### src/rtl/mem_port_arbiter.sv
// Fetch/data arbiter in front of the unified memory: one access per cycle,
// registered responses, fetch anti-starvation and bounded data-port locking.
//
// state  | meaning
// ARB    | normal arbitration between fetch and data ports
// LOCKED | data port holds the memory for an atomic sequence
module mem_port_arbiter #(
  parameter int ADDR_W    = 16,
  parameter int DATA_W    = 16,
  parameter int MEM_DEPTH = 1024,
  parameter int MAX_WAIT  = 4,
  parameter int LOCK_MAX  = 8
) (
  input  logic              clk,
  input  logic              rst_n,
  input  logic              i_req,
  input  logic [ADDR_W-1:0] i_addr,
  output logic              i_gnt,
  output logic              i_rvalid,
  output logic [DATA_W-1:0] i_rdata,
  output logic              i_err,
  input  logic              d_req,
  input  logic              d_we,
  input  logic              d_lock,
  input  logic [ADDR_W-1:0] d_addr,
  input  logic [DATA_W-1:0] d_wdata,
  output logic              d_gnt,
  output logic              d_rvalid,
  output logic [DATA_W-1:0] d_rdata,
  output logic              d_err,
  output logic [ADDR_W-1:0] mem_addr,
  output logic [DATA_W-1:0] mem_wdata,
  output logic              mem_we,
  output logic              mem_re,
  input  logic [DATA_W-1:0] mem_rdata
);

  localparam int WW = $clog2(MAX_WAIT + 1);
  localparam int LW = $clog2(LOCK_MAX + 1);
  localparam logic [WW-1:0]   WAIT_SAT = WW'(MAX_WAIT);
  localparam logic [LW-1:0]   LOCK_TOP = LW'(LOCK_MAX);
  localparam logic [ADDR_W:0] DEPTH_X  = (ADDR_W+1)'(MEM_DEPTH);

  typedef enum logic {ARB, LOCKED} state_t;

  state_t          state, state_nx;
  logic [WW-1:0]   wait_cnt, wait_cnt_nx;
  logic [LW-1:0]   lock_cnt, lock_cnt_nx, lock_inc;
  logic            force_fetch, force_fetch_nx;
  logic            i_in_range, d_in_range;

  assign i_in_range = ({1'b0, i_addr} < DEPTH_X);
  assign d_in_range = ({1'b0, d_addr} < DEPTH_X);
  assign lock_inc   = lock_cnt + 1'b1;

  always_comb begin
    i_gnt          = 1'b0;
    d_gnt          = 1'b0;
    state_nx       = state;
    lock_cnt_nx    = lock_cnt;
    force_fetch_nx = 1'b0;
    if (state == ARB) begin
      if ((wait_cnt == WAIT_SAT || force_fetch) && i_req) i_gnt = 1'b1;
      else if (d_req)                                      d_gnt = 1'b1;
      else if (i_req)                                      i_gnt = 1'b1;
      if (d_gnt && d_lock) begin
        if (LOCK_MAX <= 1) begin
          force_fetch_nx = 1'b1;
          lock_cnt_nx    = '0;
        end else begin
          state_nx    = LOCKED;
          lock_cnt_nx = LW'(1);
        end
      end
    end else begin
      d_gnt = d_req;
      if (!d_req || !d_lock) begin
        state_nx    = ARB;
        lock_cnt_nx = '0;
      end else if (lock_inc >= LOCK_TOP) begin
        // lock budget spent: hand the next ARB cycle to fetch
        state_nx       = ARB;
        lock_cnt_nx    = '0;
        force_fetch_nx = 1'b1;
      end else begin
        lock_cnt_nx = lock_inc;
      end
    end
    if (!rst_n) begin
      i_gnt = 1'b0;
      d_gnt = 1'b0;
    end
  end

  always_comb begin
    wait_cnt_nx = wait_cnt;
    if (!i_req || i_gnt)        wait_cnt_nx = '0;
    else if (wait_cnt != WAIT_SAT) wait_cnt_nx = wait_cnt + 1'b1;
  end

  always_comb begin
    mem_addr  = '0;
    mem_wdata = '0;
    mem_we    = 1'b0;
    mem_re    = 1'b0;
    if (d_gnt) begin
      mem_addr  = d_addr;
      mem_wdata = d_wdata;
      mem_we    = d_we & d_in_range;
      mem_re    = ~d_we & d_in_range;
    end else if (i_gnt) begin
      mem_addr = i_addr;
      mem_re   = i_in_range;
    end
  end

  always_ff @(posedge clk or negedge rst_n) begin
    if (!rst_n) begin
      state       <= ARB;
      wait_cnt    <= '0;
      lock_cnt    <= '0;
      force_fetch <= 1'b0;
      i_rvalid    <= 1'b0;
      i_rdata     <= '0;
      i_err       <= 1'b0;
      d_rvalid    <= 1'b0;
      d_rdata     <= '0;
      d_err       <= 1'b0;
    end else begin
      state       <= state_nx;
      wait_cnt    <= wait_cnt_nx;
      lock_cnt    <= lock_cnt_nx;
      force_fetch <= force_fetch_nx;
      i_rvalid    <= i_gnt;
      i_rdata     <= (i_gnt && i_in_range) ? mem_rdata : '0;
      i_err       <= i_gnt && !i_in_range;
      d_rvalid    <= d_gnt;
      d_rdata     <= (d_gnt && !d_we && d_in_range) ? mem_rdata : '0;
      d_err       <= d_gnt && !d_in_range;
    end
  end

endmodule
### config.mk
export PLATFORM = asap7
export DESIGN_NAME = mem_port_arbiter
export DESIGN_NICKNAME = d
export VERILOG_FILES = /design/src/rtl/mem_port_arbiter.sv
export SDC_FILE = /design/constraint.sdc
export NUM_CORES = 1
export LEC_CHECK = 0
export BUFFER_PORTS_ARGS = -buffer_cell BUFx3_ASAP7_75t_R
export CELL_PAD_IN_SITES_DETAIL_PLACEMENT = 1
export CELL_PAD_IN_SITES_GLOBAL_PLACEMENT = 1
export CORE_MARGIN = 0.5
export CORE_UTILIZATION = 37
export CORNER = BC
export DETAILED_ROUTE_END_ITERATION = 12
export MAX_ROUTING_LAYER = M5
export PLACE_DENSITY_LB_ADDON = 0.3
export SYNTH_ARGS = -nofsm -noshare
export SYNTH_HDL_FRONTEND = slang
export SYNTH_SLANG_ARGS = --single-unit
### constraint.sdc
# times in ps, capacitances in fF
create_clock -name clk -period 550 [get_ports clk]
set_input_delay 27.5 -clock clk [delete_from_list [all_inputs] [get_ports clk]]
set_output_delay 27.5 -clock clk [all_outputs]
set_load 0.5 [all_outputs]
=== Word level (Yosys, flattened, before mapping) ===
Index checks and enable logic that the tools add are counted.

* Reduce and logical (&&, ||, !) cells: 18
* Magnitude comparators: 3
* Bitwise gates (word level): 3
* Add/sub/neg operators: 2
* Equality and inequality tests: 2
* Div/mod/pow operators: 0
* Multipliers: 0
* Muxes and demuxes: 31
* Shift operators: 0

{| class="wikitable"
|+ Operator list
! kind !! number
|-
| 16-bit 2-to-1 mux || 5
|-
| 16-bit by 11-bit < comparator with 1-bit output, second input constant || 2
|-
| 1-bit 2-to-1 mux || 20
|-
| 4-bit 2-to-1 mux || 4
|-
| 1-bit logical AND || 7
|-
| 1-bit zero test || 6
|-
| 3-bit 2-to-1 mux || 2
|-
| 4-bit by 1-bit adder with 4-bit output, second input constant || 1
|-
| 4-bit greater-or-equal comparator, second input constant || 1
|-
| 2-bit nonzero test || 2
|-
| 3-bit by 1-bit adder with 3-bit output, second input constant || 1
|-
| 3-bit == test, second input constant || 1
|-
| 1-bit logical OR || 3
|-
| 3-bit != test, second input constant || 1
|-
| 1-bit AND || 2
|-
| 1-bit inverter || 1
|}

* Input bits: 70
* Memories: 0
* Register bits after elaboration: 45
* Bits in latches: 0
* Bits in writable memories: 0
* Word-level logic and storage cells: 69
* Memory bits (read-only): 0

=== Logic depth before layout (Yosys ltp) ===
Gate-level depths: netlist (run 1).

* Depth after elaboration: 10
* Depth in mapped cells: 6
* Gate-level depth less buffers: 4

=== Least setup slack after synthesis (run 1) ===
OpenSTA, ideal clock, no wires.

* Kind: register to output
* Start: register wait_cnt[1]
* End: output mem_addr[10]
* Cell stages (with the launch flop): 7
* Path buffers: 2
* Arrival time: 159.7 ps
* Path slack: 362.8 ps
* Cell sequence: DFFASRHQNx1 > INVx1 > OR4x1 > BUFx6f > AND2x4 > BUFx12f > AO32x1

* Word-level cells in the longest chain between the ends: 8

{| class="wikitable"
|+ Ends and longest elaborated chain
! item !! line !! RTL
|-
| start, declared || 47 || <nowiki>logic [WW-1:0] wait_cnt, wait_cnt_nx;</nowiki>
|-
| start signal, assigned || 131 || <nowiki>wait_cnt <= wait_cnt_nx;</nowiki>
|-
| 3-bit == test || 63 || <nowiki>if ((wait_cnt == WAIT_SAT || force_fetch) && i_req) i_gnt = 1'b1;</nowiki>
|-
| 1-bit logical OR || 63 ||
|-
| 1-bit logical AND || 63 ||
|-
| 1-bit 2-to-1 mux || 63 ||
|-
| 1-bit 2-to-1 mux (2 in a row) || 62 || <nowiki>if (state == ARB) begin</nowiki>
|-
| 1-bit 2-to-1 mux || 89 || <nowiki>if (!rst_n) begin</nowiki>
|-
| named net d_gnt || 27 || <nowiki>output logic d_gnt,</nowiki>
|-
| 16-bit 2-to-1 mux || 106 || <nowiki>if (d_gnt) begin</nowiki>
|-
| end, declared || 31 || <nowiki>output logic [ADDR_W-1:0] mem_addr,</nowiki>
|}

The timed path passes the listed nets, and every way through them passes these cells. The select of a mux whose other input is x is not followed.

=== Worst setup path after layout (run 1) ===
* Start: register state
* End: output mem_re

* Word-level cells in the longest chain between the ends: 4

{| class="wikitable"
|+ Ends and longest elaborated chain
! item !! line !! RTL
|-
| start, declared || 46 || <nowiki>state_t state, state_nx;</nowiki>
|-
| start signal, assigned || 130 || <nowiki>state <= state_nx;</nowiki>
|-
| 1-bit 2-to-1 mux || 62 ||
|-
| 1-bit 2-to-1 mux || 89 ||
|-
| 1-bit 2-to-1 mux || 111 || <nowiki>end else if (i_gnt) begin</nowiki>
|-
| 1-bit 2-to-1 mux (*) || 106 ||
|-
| end, declared || 34 || <nowiki>output logic mem_re,</nowiki>
|}

Mark *: on every way between the ends. The rest lies on a longest branch, timed or not.

==> impl_metrics.json, run 1 <==
{
  "outcome": "complete, no violations",
  "num_vias": 2711,
  "p_leak_nw": 26.49,
  "p_int_mw": 0.1168,
  "yosys_warnings": 1,
  "setup_tns_ps": 0,
  "synth_seq_cells": 44,
  "worst_slack_ps": 234.0,
  "grt_pass1_wl_um": 1241,
  "crit_fanout": 18,
  "worstSetupPathType": "reg -> out",
  "netlist_area_um2": 31.68,
  "clk_pin_slew_ps": 33,
  "path_cells": "NAND2x2, OR4x1, AND4x2, OR2x2, BUFx3",
  "multiInputGateArea_um2": 11.62,
  "drc_errors": 0,
  "maxSlewViolCount": 0,
  "fmax_ghz": 3.164,
  "dp.cells": 454,
  "yosysSeqAreaShare_pct": 52.65,
  "end_kind": "output port",
  "powerDensity_nw_per_um2": 3794,
  "rows": 34,
  "worstPathArrival_ps": 289,
  "swShare_pct": 36.73,
  "postCtsSetupBuffers": 0,
  "io_pins": 142,
  "yosysUniqueCellTypes": 29,
  "instances_no_fill": 482,
  "die-area_um2": 105.1,
  "yosysTopAreaCell": "DFFASRHQNx1",
  "n_antenna_cell": 0,
  "pwr-share-seq_pct": 40.6,
  "grt_usage_pct": 12.39,
  "place_hpwl_um": 608.9,
  "post_cts_resized": 0,
  "final_layout_size_suffix_gt1_share_pct": 51.69,
  "die_h_um": 10.25,
  "dp_slack_ps": 282.6,
  "cts_buffer_depth": 2,
  "cts_sinks": 44,
  "switching_power_mw": 0.06784,
  "core-area_um2": 84.27,
  "r2r-end": "d_rdata[7]",
  "startpoint_type": "flop",
  "die_x_um": 10.25,
  "fin_skew_ps": 4.889,
  "gp_congestion": 0.5710,
  "synthArstFlopShare_pct": 100.0,
  "cpPeakStageDelay_ps": 75,
  "synthCells": 212,
  "io_buffers": 141,
  "cp_num_buf_inv": 1,
  "grt_max_degree": 47,
  "setup_viol": 0,
  "synthAdderAreaFrac_pct": 0,
  "cts_tree": "built",
  "insertion_delay_ps": 42,
  "hold_viol": 0,
  "hold_class": "in -> async",
  "combPwrFrac_pct": 27.3,
  "synth_common_cells": "47 x INVx1, 44 x DFFASRHQNx1, 22 x AND2x2, 22 x AND3x1, 16 x AO32x1",
  "r2r_start": "state",
  "final.min_clock_period_ps": 316.0,
  "first_iter_violations": 40,
  "cp_slowest_cell": "DFFASRHQNx1",
  "nets": 483,
  "reg2reg_slack_ps": 302,
  "synth-simple-area-share_pct": 25.82,
  "rsz0062_at_grt": "no",
  "regArea_um2": 16.68,
  "detail-route-antenna-nets": 0,
  "drt_wl_total_um": 800,
  "grt_pass1_vias": 2785,
  "yosys-top-cells-area": "DFFASRHQNx1 53%, INVx1 6.5%, AND2x2 6.1%",
  "yosysMostFrequentCell": "INVx1",
  "critical-path-top-delay-family": "simple AND/OR/NAND/NOR gates",
  "cts_buffers": 5,
  "period_share_pct": 57.46,
  "relSlewSlack_pct": 67.64,
  "wl_per_cell_um": 1.660,
  "ir_worst_vdd_mv": 1.663,
  "avgSynthCellArea_um2": 0.1494,
  "clk_root_buffer_cell": "BUFx2",
  "syn2layout_area_growth_pct": 53.66,
  "detail_route.first_pass.iterations": 3,
  "synthXorXnorAreaFrac_pct": 0.5062,
  "synth-compound-area-share_pct": 10.35,
  "p_total_mw": 0.1847,
  "initial_core_util_pct": 37.59,
  "maxCapViolations": 0,
  "ys.flop_type": "DFFASRHQNx1",
  "ctsHtreeMaxLevel": 2,
  "ff2ff_path_depth": 4,
  "worst_pin_slew_ps": 103.5,
  "p_clk_share_pct": 32.1,
  "nFillCells": 646,
  "gr-total-overflow": 0,
  "viasPerCell": 5.624,
  "synth_comb_area_leader": "simple AND/OR/NAND/NOR gates",
  "critPathRequiredTime_ps": 523,
  "synth_top_cell_area_share_pct": 52.65,
  "utilization_pct": 57.77
}
-- worst reg2reg max path, stage by stage, from the launching register on --
cell and delay (ps):
DFFASRHQNx1 75, NAND2x2 20, OR4x1 49, AND4x2 62
AND2x4 31
-- what timing repair did --
| action | CTS | global route |
|---|---|---|
| setup endpoints to repair | 0 | 0 |
| hold buffers | 20 | 0 |
| endpoints found under the hold margin | 67 | 0 |
-- power by group through the flow --
stage,registers [mW],logic (mW),clock network (mW)
after floorplan,0.0765,0.0206,0
after global placement,0.0773,0.0466,0
after detailed placement,0.0773,0.0470,0
after CTS,0.0750,0.0503,0.0597
after global routing,0.0753,0.0526,0.0630
final,0.0750,0.0504,0.0593
-- sequential cells by signal (all words and copies together), names as in the netlist --
signal       count
i_err            1
d_rvalid         1
lock_cnt         3
wait_cnt         3
force_fetch      1
state            1
i_rvalid         1
i_rdata         16
d_rdata         16
d_err            1
-- per-stage QoR --
stage	hold WS, ps	cell area (um2)
3_3_place_gp	41.49	46.60
6_report	3.549	48.68
5_1_grt	0.7357	48.68
2_1_floorplan	10.60	33.56
3_5_place_dp	41.71	46.60
4_1_cts	5.544	48.68
-- cell type report --
type                       count  area share (%)
clock inverter                 3          0.5391
sequential                    44           34.26
tap                           68           4.073
tie                           44           3.953
multi-input combinational    110           23.87
timing repair buffer         161           28.33
inverter                      47           4.223
clock buffer                   5          0.7487
-- cells by family after synthesis --
kind of cell,count (synthesis)
compound gates,28
xor+xnor,1
buf+inv,57
flops,44
other cells,1
simple gates,81
-- worst max path at each step --
stage / from / to / slack [ps] / depth (start not counted)
after floorplan: wait_cnt[1] / mem_addr[10] / 363 / 6
after global placement: state / mem_re / 286 / 5
after detailed placement: state / mem_re / 283 / 5
after CTS: state / mem_re / 234 / 5
after global routing: state / mem_re / 221 / 5
final: state / mem_re / 234 / 5
-- placed cells by master (no fill, tap or decap), drive strengths merged, types with 3 or more instances in the layout --
cell type  instances
AO32              16
AND2              33
DFFASRHQN         44
NAND2              6
TIEHI             44
OR4                7
BUF              166
AND3              23
OA211              3
AO21               3
NOR2               3
INV               50
-- routing by layer --
metal | up-vias | routed length (um) | GRT usage, %
M2 | 1358 | 255 | 19.10
M4 | 104 | 66 | 2.711
M7 | - | 0 | -
M3 | 199 | 407 | 19.87
M5 | 0 | 70 | 5.043
M6 | 0 | 0 | -
M1 | 1050 | - | -
Power figures use the tool's default switching activity.
==> inputs of run 2 (changes only) <==
--- a/config.mk
+++ b/config.mk
@@ -9,7 +9,7 @@
 export CELL_PAD_IN_SITES_DETAIL_PLACEMENT = 1
 export CELL_PAD_IN_SITES_GLOBAL_PLACEMENT = 1
 export CORE_MARGIN = 0.5
-export CORE_UTILIZATION = 37
+export CORE_UTILIZATION = 31
 export CORNER = BC
 export DETAILED_ROUTE_END_ITERATION = 12
 export MAX_ROUTING_LAYER = M5
==> constraint.sdc (replaced) <==
# times in ps, capacitances in fF
create_clock -name clk -period 265 [get_ports clk]
set_input_delay 13.25 -clock clk [delete_from_list [all_inputs] [get_ports clk]]
set_output_delay 13.25 -clock clk [all_outputs]
set_load 0.5 [all_outputs]
==> run 2 against run 1 <==
  * Register-to-register slack lost 250 ps
  * Flip-flop and latch count is the same
  * First-iteration DRC count shrank 30%
==> impl_metrics.json, run 2 (same netlist as run 1, synthesis figures left out) <==
{
  "rsz0062_at_grt": "no",
  "die_x_um": 11.11,
  "top_regs": "d_rdata: 16 flops, i_rdata: 16 flops",
  "detail_route.first_pass.iterations": 4,
  "worstPathArrival_ps": 238,
  "syn2layout_area_growth_pct": 61.67,
  "num_vias": 2824,
  "multiInputGateArea_um2": 11.62,
  "detail-route-antenna-nets": 0,
  "place_hpwl_um": 608.9,
  "grt_pass1_wl_um": 1285,
  "worst_pin_slew_ps": 82.55,
  "rows": 37,
  "gp_congestion": 0.5991,
  "critPathRequiredTime_ps": 252,
  "io_pins": 142,
  "viasPerCell": 5.452,
  "maxCapViolations": 0,
  "die_h_um": 11.11,
  "final.min_clock_period_ps": 251.2,
  "ir_worst_vdd_mv": 3.099,
  "crit_fanout": 18,
  "powerDensity_nw_per_um2": 7943,
  "drt_wl_total_um": 789,
  "wl_per_cell_um": 1.523,
  "setup_tns_ps": 0,
  "hold_class": "in -> reg",
  "post_dp_cell_area_um2": 47.04,
  "cts_sinks": 44,
  "p_leak_nw": 28.19,
  "clk_root_buffer_cell": "BUFx2",
  "gr-total-overflow": 0,
  "end_kind": "output port",
  "grt_pass1_vias": 2900,
  "n_antenna_cell": 0,
  "utilization_pct": 51.05,
  "regArea_um2": 16.68,
  "cts_buffer_depth": 2,
  "fin_skew_ps": 3.589,
  "final_layout_size_suffix_gt1_share_pct": 54.95,
  "first_iter_violations": 28,
  "relSlewSlack_pct": 74.20,
  "ctsHtreeMaxLevel": 2,
  "maxSlewViolCount": 0,
  "nets": 513,
  "core-area_um2": 100.3,
  "outcome": "complete, no violations",
  "insertion_delay_ps": 40,
  "period_share_pct": 94.80,
  "final_common_cell": "BUFx3",
  "setup_viol": 0,
  "drc_errors": 0,
  "fmax_ghz": 3.981,
  "cts_tree": "built",
  "die-area_um2": 123.4,
  "cts_buffers": 5,
  "io_buffers": 141,
  "grt_max_degree": 33,
  "layout_common_cells": "145 x BUFx3, 52 x BUFx2, 47 x INVx1",
  "worstSetupPathType": "reg -> out",
  "design_area_um2": 51.22,
  "clk_pin_slew_ps": 28,
  "grt_usage_pct": 10.50,
  "initial_core_util_pct": 31.57,
  "nFillCells": 755,
  "startpoint_type": "flop",
  "hold_viol": 0
}
## run 2: critical path: stages, from the launching register on
cell         delay [ps]
DFFASRHQNx1          55
INVx1                16
AO31x2               32
AND3x1               56
OR2x2                26
BUFx3                12
## run 2: what timing repair did
item	CTS	global route
setup buffers	1	0
resized for setup	0	0
hold endpoints to repair	50	1
endpoints found under the setup margin	1	0
hold buffers	45	1
## run 2: final cells by class
cell class                 count  share of cell area [%]
clock inverter                 1                  0.1423
multi-input combinational    110                   22.69
tap                           74                   4.213
clock buffer                   7                   1.309
sequential                    44                   32.56
timing repair buffer         191                   31.31
inverter                      47                   4.014
tie                           44                   3.757
## run 2: metal layers
metal  up-vias  track usage (%)  routed length [um]  share of wire, %
M6           0                -                   0                 0
M3         200            15.33                 380                48
M2        1438            16.28                 264                33
M4          76            4.243                  92                12
M5           0            4.052                  52               6.6
M1        1110                -                   -                 -
M7           -                -                   0                 0
## run 2: power breakdown
part           switching (mW)  internal, mW
clock                  0.0791        0.0581
combinational          0.0469        0.0677
sequential            0.00710         0.148
## run 2: metrics by stage
| stage | setup WS [ps] | cells | hold WS, ps | power (mW) |
|---|---|---|---|---|
| 2_1_floorplan | 85.71 | 255 | -3.654 | 0.2014 |
| 3_3_place_gp | 50.64 | 463 | 17.83 | 0.2582 |
| 3_5_place_dp | 47.10 | 463 | 17.58 | 0.2591 |
| 4_1_cts | 10.04 | 517 | 0.08847 | 0.4087 |
| 5_1_grt | 0.9895 | 518 | 4.204 | 0.4224 |
| 6_report | 13.79 | 518 | 6.769 | 0.4068 |
## run 2: final timing paths
path / startpoint / end / slack, ps / cells after the start
setup / recovery: wait_cnt[2] / mem_re / 14 / 5
hold / removal: mem_rdata[3] / i_rdata[3] / 7 / 4
setup reg to reg: state / d_rdata[15] / 54 / 5
hold reg to reg: lock_cnt[2] / force_fetch / 58 / 2
max in group asynchronous: rst_n / i_rdata[15] / 227 / 4
min in group asynchronous: rst_n / lock_cnt[2] / 11 / 4
==> inputs of run 3 (changes only) <==
==> constraint.sdc (replaced) <==
# times in ps, capacitances in fF
create_clock -name clk -period 220 [get_ports clk]
set_input_delay 11 -clock clk [delete_from_list [all_inputs] [get_ports clk]]
set_output_delay 11 -clock clk [all_outputs]
set_load 0.5 [all_outputs]
==> run 3 against run 2 <==
  * Clock skew grew 0.92 ps
  * Flip-flop and latch count did not move
  * Combinational power increased by 30%
  * Cell area up 2.6%
  * Count of clock-buffer cells in the layout decreased by 2
  * Non-clock buffer count rose by 14
  * Hold slack got worse by 4.4 ps
  * Die area did not move
  * Cell count grew 3.1%
  * Wire length is 11% higher
  * Total power grew 20%
  * Critical path type unchanged
  * Largest power group unchanged
==> impl_metrics.json, run 3 (same netlist as run 1, synthesis figures left out) <==
{
  "wl_m3_um": 421,
  "cts_tree": "built",
  "setup_viol": 0,
  "post_dp_cell_area_um2": 47.21,
  "n_antenna_cell": 0,
  "dp.cells": 465,
  "fmax_ghz": 4.548,
  "core-area_um2": 100.3,
  "design_area_um2": 52.56,
  "first_iter_violations": 59,
  "period_share_pct": 99.95,
  "worstSetupStartpoint": "wait_cnt[2]",
  "rows": 37,
  "nets": 529,
  "cts_buffers": 5,
  "cts_sinks": 44,
  "min_from": "mem_rdata[4]",
  "drc_errors": 0,
  "hold_depth": 4,
  "final.min_clock_period_ps": 219.9,
  "p_total_mw": 0.4864,
  "gp_congestion": 0.5929,
  "fin_skew_ps": 4.509,
  "top_regs": "d_rdata: 16 flops, i_rdata: 16 flops",
  "grt_max_degree": 33,
  "initial_core_util_pct": 31.57,
  "grt_pass1_vias": 3084,
  "drt_wl_total_um": 873,
  "clk_root_buffer_cell": "BUFx2",
  "hold_ws_ps": 2.410,
  "crit_fanout": 5,
  "layout_common_cells": "154 x BUFx3, 55 x BUFx2, 47 x INVx1",
  "final_layout_size_suffix_gt1_share_pct": 56.74,
  "place_hpwl_um": 619.7,
  "worst_pin_slew_ps": 71.53,
  "wl_m4_um": 94,
  "io_pins": 142,
  "top_layer_used": "M5",
  "ff2ff_path_depth": 5,
  "r2r_start": "state",
  "ir_worst_vdd_mv": 3.436,
  "die_h_um": 11.11,
  "startpoint_type": "flop",
  "hold_viol": 0,
  "worstPathArrival_ps": 209,
  "powerDensity_nw_per_um2": 9254,
  "detail-route-antenna-nets": 0,
  "cts_buffer_depth": 2,
  "gr-total-overflow": 0,
  "end_kind": "output port",
  "p_leak_nw": 29.69,
  "wl_per_cell_um": 1.635,
  "clk_pin_slew_ps": 33,
  "detail_route.first_pass.iterations": 3,
  "maxCapViolations": 0,
  "num_vias": 2965,
  "viasPerCell": 5.552,
  "die_x_um": 11.11,
  "ctsHtreeMaxLevel": 2,
  "instances_no_fill": 534,
  "hold_class": "in -> reg",
  "outcome": "complete, no violations",
  "nFillCells": 759,
  "die-area_um2": 123.4,
  "io_buffers": 141,
  "critPathRequiredTime_ps": 209,
  "final_common_cell": "BUFx3",
  "maxSlewViolCount": 0,
  "worstSetupPathType": "reg -> out",
  "grt_pass1_wl_um": 1333,
  "relSlewSlack_pct": 77.65,
  "syn2layout_area_growth_pct": 65.90,
  "rsz0062_at_grt": "yes",
  "wl_m2_um": 288,
  "utilization_pct": 52.38,
  "grt_usage_pct": 11.01,
  "insertion_delay_ps": 42
}
run 3: report_power, final:
group	leakage (nW)	internal [mW]	switching [mW]
logic	24.8	0.0886	0.0618
clock network	0.429	0.0422	0.109
registers	4.45	0.178	0.00632
run 3: final timing paths:
kind / endpoint / slack (ps)
hold / removal: d_rdata[4] / 2
setup / recovery: mem_addr[6] / 0.1
hold reg to reg: force_fetch / 56
min in group asynchronous: wait_cnt[2] / 6
setup reg to reg: d_rdata[3] / 29
max in group asynchronous: i_rdata[15] / 186
run 3: routing by layer:
metal	global-route usage, %	vias up
M1	-	1144
M2	15.91	1537
M3	16.93	203
M4	3.882	81
M5	4.971	0
M6	-	0
M7	-	-
run 3: through the flow:
step	setup slack (ps)	setup TNS, ps
final	0.1174	0
after global routing	-5.545	-143.5
after CTS	-0.4089	-0.4437
after detailed placement	27.12	0
after global placement	29.66	0
after floorplan	40.71	0
run 3: layout make-up:
| type | instances | area [um2] | share of cell area, % |
|---|---|---|---|
| tie | 44 | 1.925 | 3.662 |
| multi-input combinational | 112 | 11.87 | 22.58 |
| clock inverter | 3 | 0.2770 | 0.5270 |
| clock buffer | 5 | 0.3645 | 0.6935 |
| sequential | 44 | 16.68 | 31.73 |
| tap | 74 | 2.158 | 4.105 |
| timing repair buffer | 205 | 17.23 | 32.79 |
| inverter | 47 | 2.056 | 3.911 |
run 3: critical path, cell delays in order (launching register included):
cell and delay (ps):
DFFASRHQNx1 48, BUFx3 18, OR4x2 40, AND2x2 24
AO32x1 23, BUFx3 13
run 3: what timing repair did:
item                                   CTS  global route
gates resized for setup                  0             3
endpoints found under the hold margin   52             5
setup buffers                            7             2
cloned                                   0             2
setup endpoints to repair               17            17
pin swaps                                3             2
hold buffers                            46             4
